<file path="src/rtl/fetch_queue.sv">
// ============================================================================
// Module   : fetch_queue
// Purpose  : Fetch stage with a one-request-at-a-time imem port, a PC/insn
//            FIFO presented to decode, HLT stop and commit-side redirect.
//            Optional macro FETCH_BRANCH_PREDICT_EN: predict B/BL targets.
// Revision : 1.0 - initial release
// ============================================================================
`default_nettype none

package fetch_pkg;
  typedef struct packed {
    logic        done;
    logic [31:0] insnbits;
    logic [63:0] pc;
  } fetch_interface;
endpackage

module fetch_queue
  import fetch_pkg::*;
#(
  parameter int          QUEUE_DEPTH = 4,
  parameter logic [63:0] RESET_PC    = 64'h0
) (
  input  logic           in_clk,
  input  logic           in_rst,
  output logic           out_imem_req,
  output logic [63:0]    out_imem_addr,
  input  logic           in_imem_valid,
  input  logic [31:0]    in_imem_insnbits,
  input  logic           in_stall,
  input  logic           in_redirect,
  input  logic [63:0]    in_redirect_pc,
  output fetch_interface out_fetch_sigs,
  output logic           out_halted
);

  localparam int c_ptr_w = $clog2(QUEUE_DEPTH);
  localparam int c_cnt_w = c_ptr_w + 1;
  localparam logic [c_cnt_w-1:0] c_depth = c_cnt_w'(QUEUE_DEPTH);
  localparam logic [c_cnt_w-1:0] c_one   = c_cnt_w'(1);
  localparam logic [c_ptr_w-1:0] c_p_one = c_ptr_w'(1);

  localparam logic [1:0] c_st_fetch = 2'd0;
  localparam logic [1:0] c_st_wait  = 2'd1;
  localparam logic [1:0] c_st_drop  = 2'd2;
  localparam logic [1:0] c_st_halt  = 2'd3;

  logic [1:0]         r_state;
  logic [1:0]         w_state_nxt;
  logic [63:0]        r_pc;
  logic [c_ptr_w-1:0] r_wr_ptr;
  logic [c_ptr_w-1:0] r_rd_ptr;
  logic [c_cnt_w-1:0] r_count;
  logic [31:0]        r_mem_insn [QUEUE_DEPTH];
  logic [63:0]        r_mem_pc   [QUEUE_DEPTH];

  logic        w_empty;
  logic        w_full;
  logic        w_enq;
  logic        w_deq;
  logic        w_req;
  logic        w_is_hlt;
  logic [63:0] w_next_pc;

  assign w_empty  = (r_count == '0);
  assign w_full   = (r_count == c_depth);
  assign w_deq    = !w_empty && !in_stall && !in_redirect;
  assign w_enq    = (r_state == c_st_wait) && in_imem_valid && !in_redirect;
  assign w_is_hlt = (in_imem_insnbits[31:21] == 11'b11010100010) &&
                    (in_imem_insnbits[4:0] == 5'd0);

`ifdef FETCH_BRANCH_PREDICT_EN
  logic w_is_branch;
  assign w_is_branch = (in_imem_insnbits[31:26] == 6'b000101) ||
                       (in_imem_insnbits[31:26] == 6'b100101);
  assign w_next_pc = w_is_branch
                   ? r_pc + {{36{in_imem_insnbits[25]}}, in_imem_insnbits[25:0], 2'b00}
                   : r_pc + 64'd4;
`else
  assign w_next_pc = r_pc + 64'd4;
`endif

  // Redirect outranks everything; a redirect while a response is still in
  // flight must swallow that stale word, hence DROP.
  always_comb begin
    w_state_nxt = r_state;
    w_req       = 1'b0;
    if (in_redirect) begin
      case (r_state)
        c_st_wait: w_state_nxt = in_imem_valid ? c_st_fetch : c_st_drop;
        c_st_drop: w_state_nxt = c_st_drop;
        default:   w_state_nxt = c_st_fetch;
      endcase
    end else begin
      case (r_state)
        c_st_fetch: begin
          if (!w_full) begin
            w_req       = 1'b1;
            w_state_nxt = c_st_wait;
          end
        end
        c_st_wait: begin
          if (in_imem_valid) w_state_nxt = w_is_hlt ? c_st_halt : c_st_fetch;
        end
        c_st_drop: begin
          if (in_imem_valid) w_state_nxt = c_st_fetch;
        end
        default: w_state_nxt = r_state;
      endcase
    end
  end

  always_ff @(posedge in_clk or posedge in_rst) begin
    if (in_rst) begin
      r_state  <= c_st_fetch;
      r_pc     <= RESET_PC;
      r_wr_ptr <= '0;
      r_rd_ptr <= '0;
      r_count  <= '0;
    end else begin
      r_state <= w_state_nxt;
      if (in_redirect) begin
        r_pc     <= in_redirect_pc;
        r_wr_ptr <= '0;
        r_rd_ptr <= '0;
        r_count  <= '0;
      end else begin
        if (w_enq) begin
          r_pc     <= w_next_pc;
          r_wr_ptr <= r_wr_ptr + c_p_one;
        end
        if (w_deq) r_rd_ptr <= r_rd_ptr + c_p_one;
        case ({w_enq, w_deq})
          2'b10:   r_count <= r_count + c_one;
          2'b01:   r_count <= r_count - c_one;
          default: r_count <= r_count;
        endcase
      end
    end
  end

  // Storage needs no reset: the head is masked to zero whenever empty.
  always_ff @(posedge in_clk) begin
    if (w_enq) begin
      r_mem_insn[r_wr_ptr] <= in_imem_insnbits;
      r_mem_pc[r_wr_ptr]   <= r_pc;
    end
  end

  assign out_imem_req            = w_req && !in_rst;
  assign out_imem_addr           = r_pc;
  assign out_halted              = (r_state == c_st_halt);
  assign out_fetch_sigs.done     = w_deq;
  assign out_fetch_sigs.insnbits = w_empty ? 32'd0 : r_mem_insn[r_rd_ptr];
  assign out_fetch_sigs.pc       = w_empty ? 64'd0 : r_mem_pc[r_rd_ptr];

`ifndef SYNTHESIS
  always @(posedge in_clk) begin
    if (!in_rst) assert (!(w_enq && w_full));
  end
`endif

endmodule

`default_nettype wire

</file>
<file path="config.mk">
export PLATFORM = asap7
export DESIGN_NAME = fetch_queue
export DESIGN_NICKNAME = d
export VERILOG_FILES = /design/src/rtl/fetch_queue.sv
export SDC_FILE = /design/constraint.sdc
export NUM_CORES = 1
export LEC_CHECK = 0
export BUFFER_PORTS_ARGS = -buffer_cell BUFx2_ASAP7_75t_R
export CORE_UTILIZATION = 55
export CORNER = TC
export DETAILED_ROUTE_END_ITERATION = 6
export GPL_ROUTABILITY_DRIVEN = 0
export MAX_ROUTING_LAYER = M5
export PLACE_DENSITY = 0.84
export SLEW_MARGIN = 20
export SYNTH_ARGS = -nofsm -noshare
export SYNTH_HDL_FRONTEND = slang
export SYNTH_SLANG_ARGS = --single-unit
</file>
<file path="constraint.sdc">
# times in ps, capacitances in fF
create_clock -name in_clk -period 450 [get_ports in_clk]
set_clock_uncertainty 5 [all_clocks]
set_input_delay 22.5 -clock in_clk [delete_from_list [all_inputs] [get_ports in_clk]]
set_output_delay 22.5 -clock in_clk [all_outputs]
set_load 1 [all_outputs]
</file>
==> impl_metrics.yaml, run 1 <==
synthesis:
  syn_avg_cell_area_sq_um: 0.1281
  synthAdderAreaFrac: 0
  synth.largest_area_cell: "DFFHQNx1"
  yosysWarningCount: 1
  ys.flop_type: "DFFHQNx1"
  synthCells: 2513
  synthSimpleGateAreaFrac: 0.2133
  seq_area_frac_synth: 0.4339
  synth_cell_type_count: 31
  synth_top_area_share: 0.3479
  syn_area_sq_um: 321.9
  async_flop_share: 0.1597
  synth_compound_area_frac: 0.2455
  synth_seq_cells: 457
  synthTopCellsByArea: "DFFHQNx1 35%, NAND2x1 12%, OA21x2 12%"
  synth_comb_area_leader: "compound AO/OA/AOI/OAI gates"
  synth_xor_xnor_area_share: 0.02713
routing:
  wl_per_cell_um: 2.258
  wl_um: 7432
  dr_total_vias: 24490
  antenna_left: 0
  dr.pass1.iters: 4
  viasPerCell: 7.439
  drc: 0
  dr.first_iter.drc_count: 705
clocking:
  cts_htree_levels: 1
  clock-sinks: 457
  cts_buffer_depth: 3
  cts.clk_slew.worst_paths_ps: 22
  cts_tree: "built"
  postCtsSetupBuffers: 0
  cts_root_buf: "BUFx8"
  cts_buffers: 26
  clkLatencyLatePin_ps: 101
timing:
  max_freq_ghz: 1.716
  relSlewSlack: -0.5511
  slew_viol_final: 190
  finalHoldViolCount: 0
  worstMarginPinSlew_ps: 496.4
  fin_crit_sh: 1.295
  fin_ws_ps: -132.7
  post-route-min-period_ps: 582.7
  setup_viol: 96
critical_path:
  cpPeakStageDelay_ps: 80
  cpLargestDelayFamily: "buffers and inverters"
  cp.required_ps: 423
  start_kind: "register"
  rr_worst_depth: 6
  reg2reg_slack_ps: -26
  critical_path.most_common_cell: "BUFx24"
  end_kind: "output port"
  path_buf_inv: 3
  critical_path_arrival_ps: 555
  crit_chain: "BUFx24, BUFx24, NAND2x1, OA211x2, OA21x2, BUFx2"
  cp_max_fo: 129
  crit_type: "register to output port"
  cp_slowest_cell: "DFFASRHQNx1"
  r2r_start: "r_state[1]$_DFFE_PP0P_"
  rr_endpoint: "r_mem_pc[1][23]$_DFFE_PP_"
placed_design:
  port_buffers: 263
  detailed_place_hpwl_um: 4491
  place_area_sq_um: 339.5
cells_and_area:
  multiInputGateArea_sq_um: 157.8
  drive_gt1_frac: 0.4737
  utilization: 0.6574
  final_cell_area_sq_um: 381.3
  syn_to_final_growth_pct: 18.46
  nFillCells: 2615
  final_nets: 3196
  seq_area_sq_um: 139.6
  antenna_cells: 0
grt:
  grt_pass1_wl_um: 11530
  grt_usage: 0.1664
  grt_max_degree: 248
  grt-ovfl-total: 0
  grt_pass1_vias: 22770
flow_run:
  cap_violations: 0
hold_path:
  holdPathEnd: "out_imem_addr[54]$_DFFE_PP0P_"
  holdPathStages: 6
  holdCritPathClass: "input pin to register"
  hold_start: "in_redirect_pc[54]"
floorplan:
  coreArea_sq_um: 580.0
  floorplan.rows: 89
  start_util: 0.5549
  die_h_um: 26.19
  die_w_um: 26.19
  dieArea_sq_um: 686.0
  boundaryPins: 264
power_and_ir_drop:
  total_power_mw: 4.759
  vdd_drop_max_mv: 4.186
  p_leak_nw: 337.5
  power_density_mw_per_mm2: 12480
status:
  violations: "max-slew violations, negative setup slack"
  status: "finished, violations left"
tightest hold or removal path, delay by kind of cell:
kind / cells / cell delay, ps
AOI/OAI and AO/OA: 1 / 17
and+or+nand+nor: 1 / 18
buffers and inverters: 4 / 67
worst max path at each step:
stage                                             from                            end  cells after the start
after global routing            r_state[1]$_DFFE_PP0P_      r_mem_pc[1][22]$_DFFE_PP_                      6
after global placement    out_imem_addr[3]$_DFFE_PP0P_  out_imem_addr[50]$_DFFE_PP0P_                      7
final                          r_rd_ptr[0]$_DFFE_PP0P_             out_fetch_sigs[17]                      6
after floorplan           out_imem_addr[8]$_DFFE_PP0P_  out_imem_addr[45]$_DFFE_PP0P_                      7
after CTS                      r_rd_ptr[1]$_DFFE_PP0P_              out_fetch_sigs[1]                      4
after detailed placement  out_imem_addr[3]$_DFFE_PP0P_  out_imem_addr[60]$_DFFE_PP0P_                      7
cells in the mapped netlist (2+ instances only):
cell type    instances
XNOR2x2             36
BUFx6f               2
DFFASRHQNx1         73
INVx1              275
NOR2x1              74
OA21x2             364
AOI21x1              2
OR3x1               41
AO21x2               3
OA211x2            194
BUFx2              181
AND2x2             124
OR5x1               22
DFFHQNx1           384
AO21x1             192
BUFx3                3
XNOR2x1             16
AND5x1               2
OR4x1               29
OAI21x1             13
AND3x1              15
OR2x2               10
NAND2x1            450
flip-flops by register name, summed over array words and instances (netlist names):
name and flops:
r_mem_pc 256, r_mem_insn 128, out_imem_addr 64, r_count 3, r_rd_ptr 2, r_state 2, r_wr_ptr 2
stage by stage:
stage / hold WS (ps) / std cells / setup WS (ps) / TNS, ps
after floorplan: 24.64 / 2585 / 89.41 / 0
after global placement: 24.72 / 2866 / 50.43 / 0
after detailed placement: 24.17 / 2866 / 46.11 / 0
after CTS: 0.4554 / 3289 / 7.080 / 0
after global routing: 1.445 / 3292 / -25.55 / -561.2
final: 3.648 / 3292 / -132.7 / -4123
cells by family after synthesis:
kind of cell / count (synthesis)
AOI/OAI and AO/OA: 771
xor gates and xnor gates: 53
buffers and inverters: 461
DFF: 457
and+or+nand+nor: 770
other: 1
placed cells by master (no fill, tap or decap), drive strengths merged:
cell	synthesis	final
OR3	41	41
INV	275	284
AO22	1	1
NOR2	74	74
NOR3	1	1
AND5	2	2
TIEHI	1	73
OA33	1	1
NAND3	1	1
XNOR2	52	52
OA211	194	194
BUF	186	705
AND3	15	15
NAND2	450	450
OA21	364	364
AO32	1	1
CKINVDC	0	1
AND4	1	1
OR2	10	10
AO21	195	195
AOI21	2	2
OAI21	13	13
OR5	22	22
XOR2	1	1
DFFASRHQN	73	73
OR4	29	29
AND2	124	124
DFFHQN	384	384
what timing repair did:
item                                    CTS  global route
hold buffers                            376             0
endpoints found under the setup margin    0            84
gates resized for setup                   0            25
endpoints found under the hold margin   233             0
routing by layer:
metal  routed length, um  track usage
M3                  3742       0.2733
M4                   865      0.02504
M2                  2604       0.2992
M7                     0            -
M6                     0            -
M5                   220      0.02191
area by class of cell:
class / instances / share of cell area
multi-input cells: 1594 / 0.4138
flip-flops and latches: 457 / 0.3662
repair buffers: 668 / 0.1353
inverters: 275 / 0.03166
clock buffers: 37 / 0.02772
well taps: 178 / 0.01361
tie cells: 73 / 0.008374
clock inverters: 10 / 0.003250
power breakdown:
part           internal [mW]  switching (mW)  leakage, nW
combinational           1.09           0.789          221
sequential              1.68           0.240         98.6
clock                  0.511           0.445         17.9
(Power assumes the default switching activity.)
==> run 2: changes to the inputs <==
SETUP_SLACK_MARGIN = 30.0   (was default)
==> run 2 against run 1 <==
Against the previous run: the run still ends with max-slew violations, negative setup slack unresolved; cell count rose by 0.61%; hold slack improved by 0.17 ps; combinational power grew 6%; first-iteration DRC count is 1.8% lower; via count is 1.6% higher.
==> impl_metrics.yaml, run 2 (synthesis results as in run 1) <==
flow_run:
  cap_violations: 0
timing:
  setup_viol: 27
  rsz0062_at_grt: "true"
  fin_crit_sh: 1.078
  worstMarginPinSlew_ps: 374.0
  post-route-min-period_ps: 485.0
  holdWs_ps: 3.817
  slew_viol_final: 44
  fin_tns_setup_ps: -509.7
  relSlewSlack: -0.1687
  finalHoldViolCount: 0
  fin_ws_ps: -35.01
  max_freq_ghz: 2.062
cells_and_area:
  syn_to_final_growth_pct: 20.43
  antenna_cells: 0
  final_nets: 3216
  layout_commonest_cell: "BUFx2"
  layout_common_cells: "635 x BUFx2, 387 x NAND2x1, 384 x DFFHQNx1"
  largest_reg_flops: 256
  drive_gt1_frac: 0.4898
  max_flop_register: "r_mem_pc"
grt:
  use_m3: 0.2733
  grt-ovfl-total: 0
  gr-max-usage-layer: "M2"
  grt_pass1_wl_um: 11530
  grt_pass1_vias: 22770
  grt_usage: 0.1664
  grt_util_m4: 0.02504
  grt_max_degree: 248
  use_m2: 0.2992
placed_design:
  port_buffers: 263
  detailed_place_hpwl_um: 4491
status:
  violations: "max-slew violations, negative setup slack"
  status: "finished, violations left"
routing:
  viasPerCell: 7.509
  wl_um: 7712
  antenna_left: 0
  dr_total_vias: 24870
  wl_per_cell_um: 2.329
  dr.first_iter.drc_count: 692
  dr.pass1.iters: 4
  drc: 0
critical_path:
  critical_path_arrival_ps: 564
  cp_max_fo: 95
  end_kind: "register"
  rr_worst_depth: 6
  crit_chain: "INVx1, OR3x1, OR4x1, BUFx10, NAND2x1, OA21x2"
  cp_slowest_cell: "DFFASRHQNx1"
  start_kind: "register"
  crit_type: "register to register"
  cp_num_cells: 6
  path_buf_inv: 2
  cpPeakStageDelay_ps: 78
  cpLargestDelayFamily: "simple AND/OR/NAND/NOR gates"
  cp.required_ps: 529
clocking:
  cts_buffers: 26
  cts_tree: "built"
  cts_htree_levels: 1
  cts_root_buf: "BUFx8"
  cts_buffer_depth: 3
  clock-sinks: 457
  clkLatencyLatePin_ps: 100
  cts.clk_slew.worst_paths_ps: 22
hold_path:
  holdCritPathClass: "input pin to register"
  holdPathStages: 6
floorplan:
  die_h_um: 26.19
  coreArea_sq_um: 580.0
  die_w_um: 26.19
  dieArea_sq_um: 686.0
  floorplan.rows: 89
  start_util: 0.5549
  boundaryPins: 264
power_and_ir_drop:
  power_density_mw_per_mm2: 12570
  p_leak_nw: 350.1
  vdd_drop_max_mv: 4.449
## run 2: layout make-up
type | count | area, sq um
timing repair buffer | 688 | 55.62
tie | 73 | 3.193
multi-input combinational | 1594 | 160.1
sequential | 457 | 139.6
tap | 178 | 5.190
clock inverter | 10 | 1.239
fill | 2548 | 192.4
clock buffer | 37 | 10.57
inverter | 275 | 12.09
## run 2: per-layer routing
metal,up-vias,wire (um),share of wire
M1,9357,-,-
M2,13350,2635,0.34
M3,1913,3873,0.50
M4,248,964,0.13
M5,0,238,0.031
M6,0,0,0
M7,-,0,0
## run 2: timing repair
item | 4_1_cts | 5_1_grt
setup endpoints to repair | 96 | 119
setup buffers | 0 | 11
hold endpoints to repair | 233 | 0
gates cloned | 0 | 10
pin swaps | 0 | 43
hold buffers | 376 | 0
resized for setup | 2 | 84
## run 2: worst paths after layout
| kind | start | end | slack (ps) |
|---|---|---|---|
| max | r_state[1]$_DFFE_PP0P_ | r_mem_pc[3][23]$_DFFE_PP_ | -35 |
| max reg2reg | r_state[1]$_DFFE_PP0P_ | r_mem_pc[3][23]$_DFFE_PP_ | -35 |
| min | in_redirect_pc[42] | out_imem_addr[42]$_DFFE_PP0P_ | 4 |
| min reg2reg | r_mem_pc[3][61]$_DFFE_PP_ | r_mem_pc[3][61]$_DFFE_PP_ | 61 |
| max in group asynchronous | in_rst | out_imem_addr[57]$_DFFE_PP0P_ | 317 |
| min in group asynchronous | in_rst | out_imem_addr[18]$_DFFE_PP0P_ | 11 |
## run 2: tightest hold or removal path, cell delays in order
cell and delay (ps):
BUFx2 15, BUFx2 18, BUFx2 18, AND2x2 18, BUFx2 17, AO21x1 17
## run 2: through the flow
| stage | total power, mW | util | setup WS (ps) | area (sq um) | instances |
|---|---|---|---|---|---|
| after floorplan | 3.353 | - | 89.41 | 325.0 | 2585 |
| after global placement | 3.661 | 0.5853 | 50.43 | 339.5 | 2866 |
| after detailed placement | 3.694 | 0.5853 | 46.11 | 339.5 | 2866 |
| after CTS | 4.695 | 0.6529 | 32.74 | 378.7 | 3289 |
| after global routing | 5.011 | 0.6683 | -20.54 | 387.6 | 3312 |
| final | 4.873 | 0.6683 | -35.01 | 387.6 | 3312 |
## run 2: power breakdown
group	internal, mW	switching [mW]	leakage (nW)
clock	0.511	0.445	17.9
sequential	1.68	0.252	98.6
combinational	1.15	0.831	234
total	3.34	1.53	350
==> run 3: changes to the inputs <==
CTS_BUF_LIST = BUFx16f_ASAP7_75t_R   (was default)
PLACE_DENSITY = default   (was 0.84)
PLACE_DENSITY_LB_ADDON = 0.08   (was default)
SKIP_LAST_GASP = 1   (was default)
==> run 3 against run 2 <==
Against the previous run: the run now ends clean; clock power shrank 9.1%; setup slack gained 42 ps; critical path depth is the same; largest cell class unchanged; largest power group is now registers; highest routed layer unchanged.
==> impl_metrics.yaml, run 3 (synthesis results as in run 1) <==
cells_and_area:
  largest_reg_flops: 256
  max_flop_register: "r_mem_pc"
  layout_commonest_cell: "BUFx2"
  drive_gt1_frac: 0.4429
  final_nets: 3084
  antenna_cells: 0
  layout_common_cells: "525 x BUFx2, 450 x NAND2x1, 384 x DFFHQNx1"
  syn_to_final_growth_pct: 14.73
  utilization: 0.6366
critical_path:
  end_kind: "register"
  start_kind: "register"
  cp_max_fo: 82
  reg2reg_slack_ps: 7
  cp.required_ps: 505
  critical_path_arrival_ps: 497
  crit_type: "register to register"
hold_path:
  holdCritPathClass: "input pin to register"
routing:
  drc: 0
  antenna_left: 0
  wl_per_cell_um: 2.217
  dr.pass1.iters: 4
  wl_um: 7047
  dr.first_iter.drc_count: 579
  viasPerCell: 7.293
  dr_total_vias: 23190
clocking:
  cts_buffer_depth: 3
  cts.clk_slew.worst_paths_ps: 17
  clock-sinks: 457
  postCtsSetupBuffers: 0
  cts_htree_levels: 1
  cts_root_buf: "BUFx16f"
  clkLatencyLatePin_ps: 78
  cts_tree: "built"
  cts_buffers: 26
floorplan:
  coreArea_sq_um: 580.0
  die_h_um: 26.19
  start_util: 0.5549
  die_w_um: 26.19
  boundaryPins: 264
  floorplan.rows: 89
  dieArea_sq_um: 686.0
timing:
  holdWs_ps: 3.340
  fin_crit_sh: 0.9842
  post-route-min-period_ps: 442.9
  relSlewSlack: 0.09166
  setup_viol: 0
  slew_viol_final: 0
  rsz0062_at_grt: "false"
  finalHoldViolCount: 0
  fin_tns_setup_ps: 0
  max_freq_ghz: 2.258
  worstMarginPinSlew_ps: 290.7
grt:
  grt_pass1_wl_um: 10980
  grt_max_degree: 107
  grt_usage: 0.1590
  grt_pass1_vias: 21450
  grt-ovfl-total: 0
placed_design:
  port_buffers: 263
  detailed_place_hpwl_um: 4406
power_and_ir_drop:
  p_leak_nw: 321.9
  vdd_drop_max_mv: 3.862
  power_density_mw_per_mm2: 12410
status:
  status: "finished, final reports clean"
flow_run:
  cap_violations: 0
[run 3: worst paths after layout]
kind	start	end	cells after the start
worst max-delay path	r_state[1]$_DFFE_PP0P_	r_mem_pc[2][29]$_DFFE_PP_	6
worst min-delay path	in_imem_insnbits[26]	r_mem_insn[0][26]$_DFFE_PP_	4
worst max register to register	r_state[1]$_DFFE_PP0P_	r_mem_pc[2][29]$_DFFE_PP_	6
worst min register to register	r_mem_pc[3][61]$_DFFE_PP_	r_mem_pc[3][61]$_DFFE_PP_	2
max in group asynchronous	in_rst	out_imem_addr[58]$_DFFE_PP0P_	6
min in group asynchronous	in_rst	r_wr_ptr[1]$_DFFE_PP0P_	5
[run 3: area by class of cell]
type / instances / area [sq um]
timing repair buffer: 556 / 42.44
inverter: 275 / 12.09
sequential: 457 / 139.6
tap: 178 / 5.190
tie: 73 / 3.193
clock buffer: 28 / 8.981
clock inverter: 18 / 1.312
multi-input combinational: 1594 / 156.4
fill: 3077 / 210.8
[run 3: critical path, stage by stage, from the launching register on]
cell and delay (ps):
DFFASRHQNx1 79, INVx1 35, OR3x2 60, OR4x1 50
BUFx6f 35, NAND2x1 43, OA21x2 28
[run 3: per-layer routing]
layer  track usage  vias to the layer above  routed length, um
M1               -                     9096                  -
M2          0.2987                    12680               2800
M3          0.2472                     1219               3349
M4         0.02702                      186                694
M5         0.02250                        0                202
M6               -                        0                  0
M7               -                        -                  0
[run 3: report_power, final]
part           internal [mW]  switching, mW
Clock                  0.440          0.429
Sequential              1.68          0.228
Combinational           1.05          0.758
[run 3: per-stage QoR]
step	total power, mW	std cells	instance area [sq um]	worst slack (ps)
6_report	4.583	3179	369.3	7.108
5_1_grt	4.729	3179	369.3	30.94
4_1_cts	4.596	3178	369.2	42.67
3_5_place_dp	3.687	2871	339.9	45.01
3_3_place_gp	3.666	2871	339.9	49.16
2_1_floorplan	3.353	2585	325.0	89.41
[run 3: what timing repair did]
action,CTS,global route
hold buffers,261,1
endpoints found under the hold margin,221,1
setup endpoints to repair,0,8
resized for setup,0,1
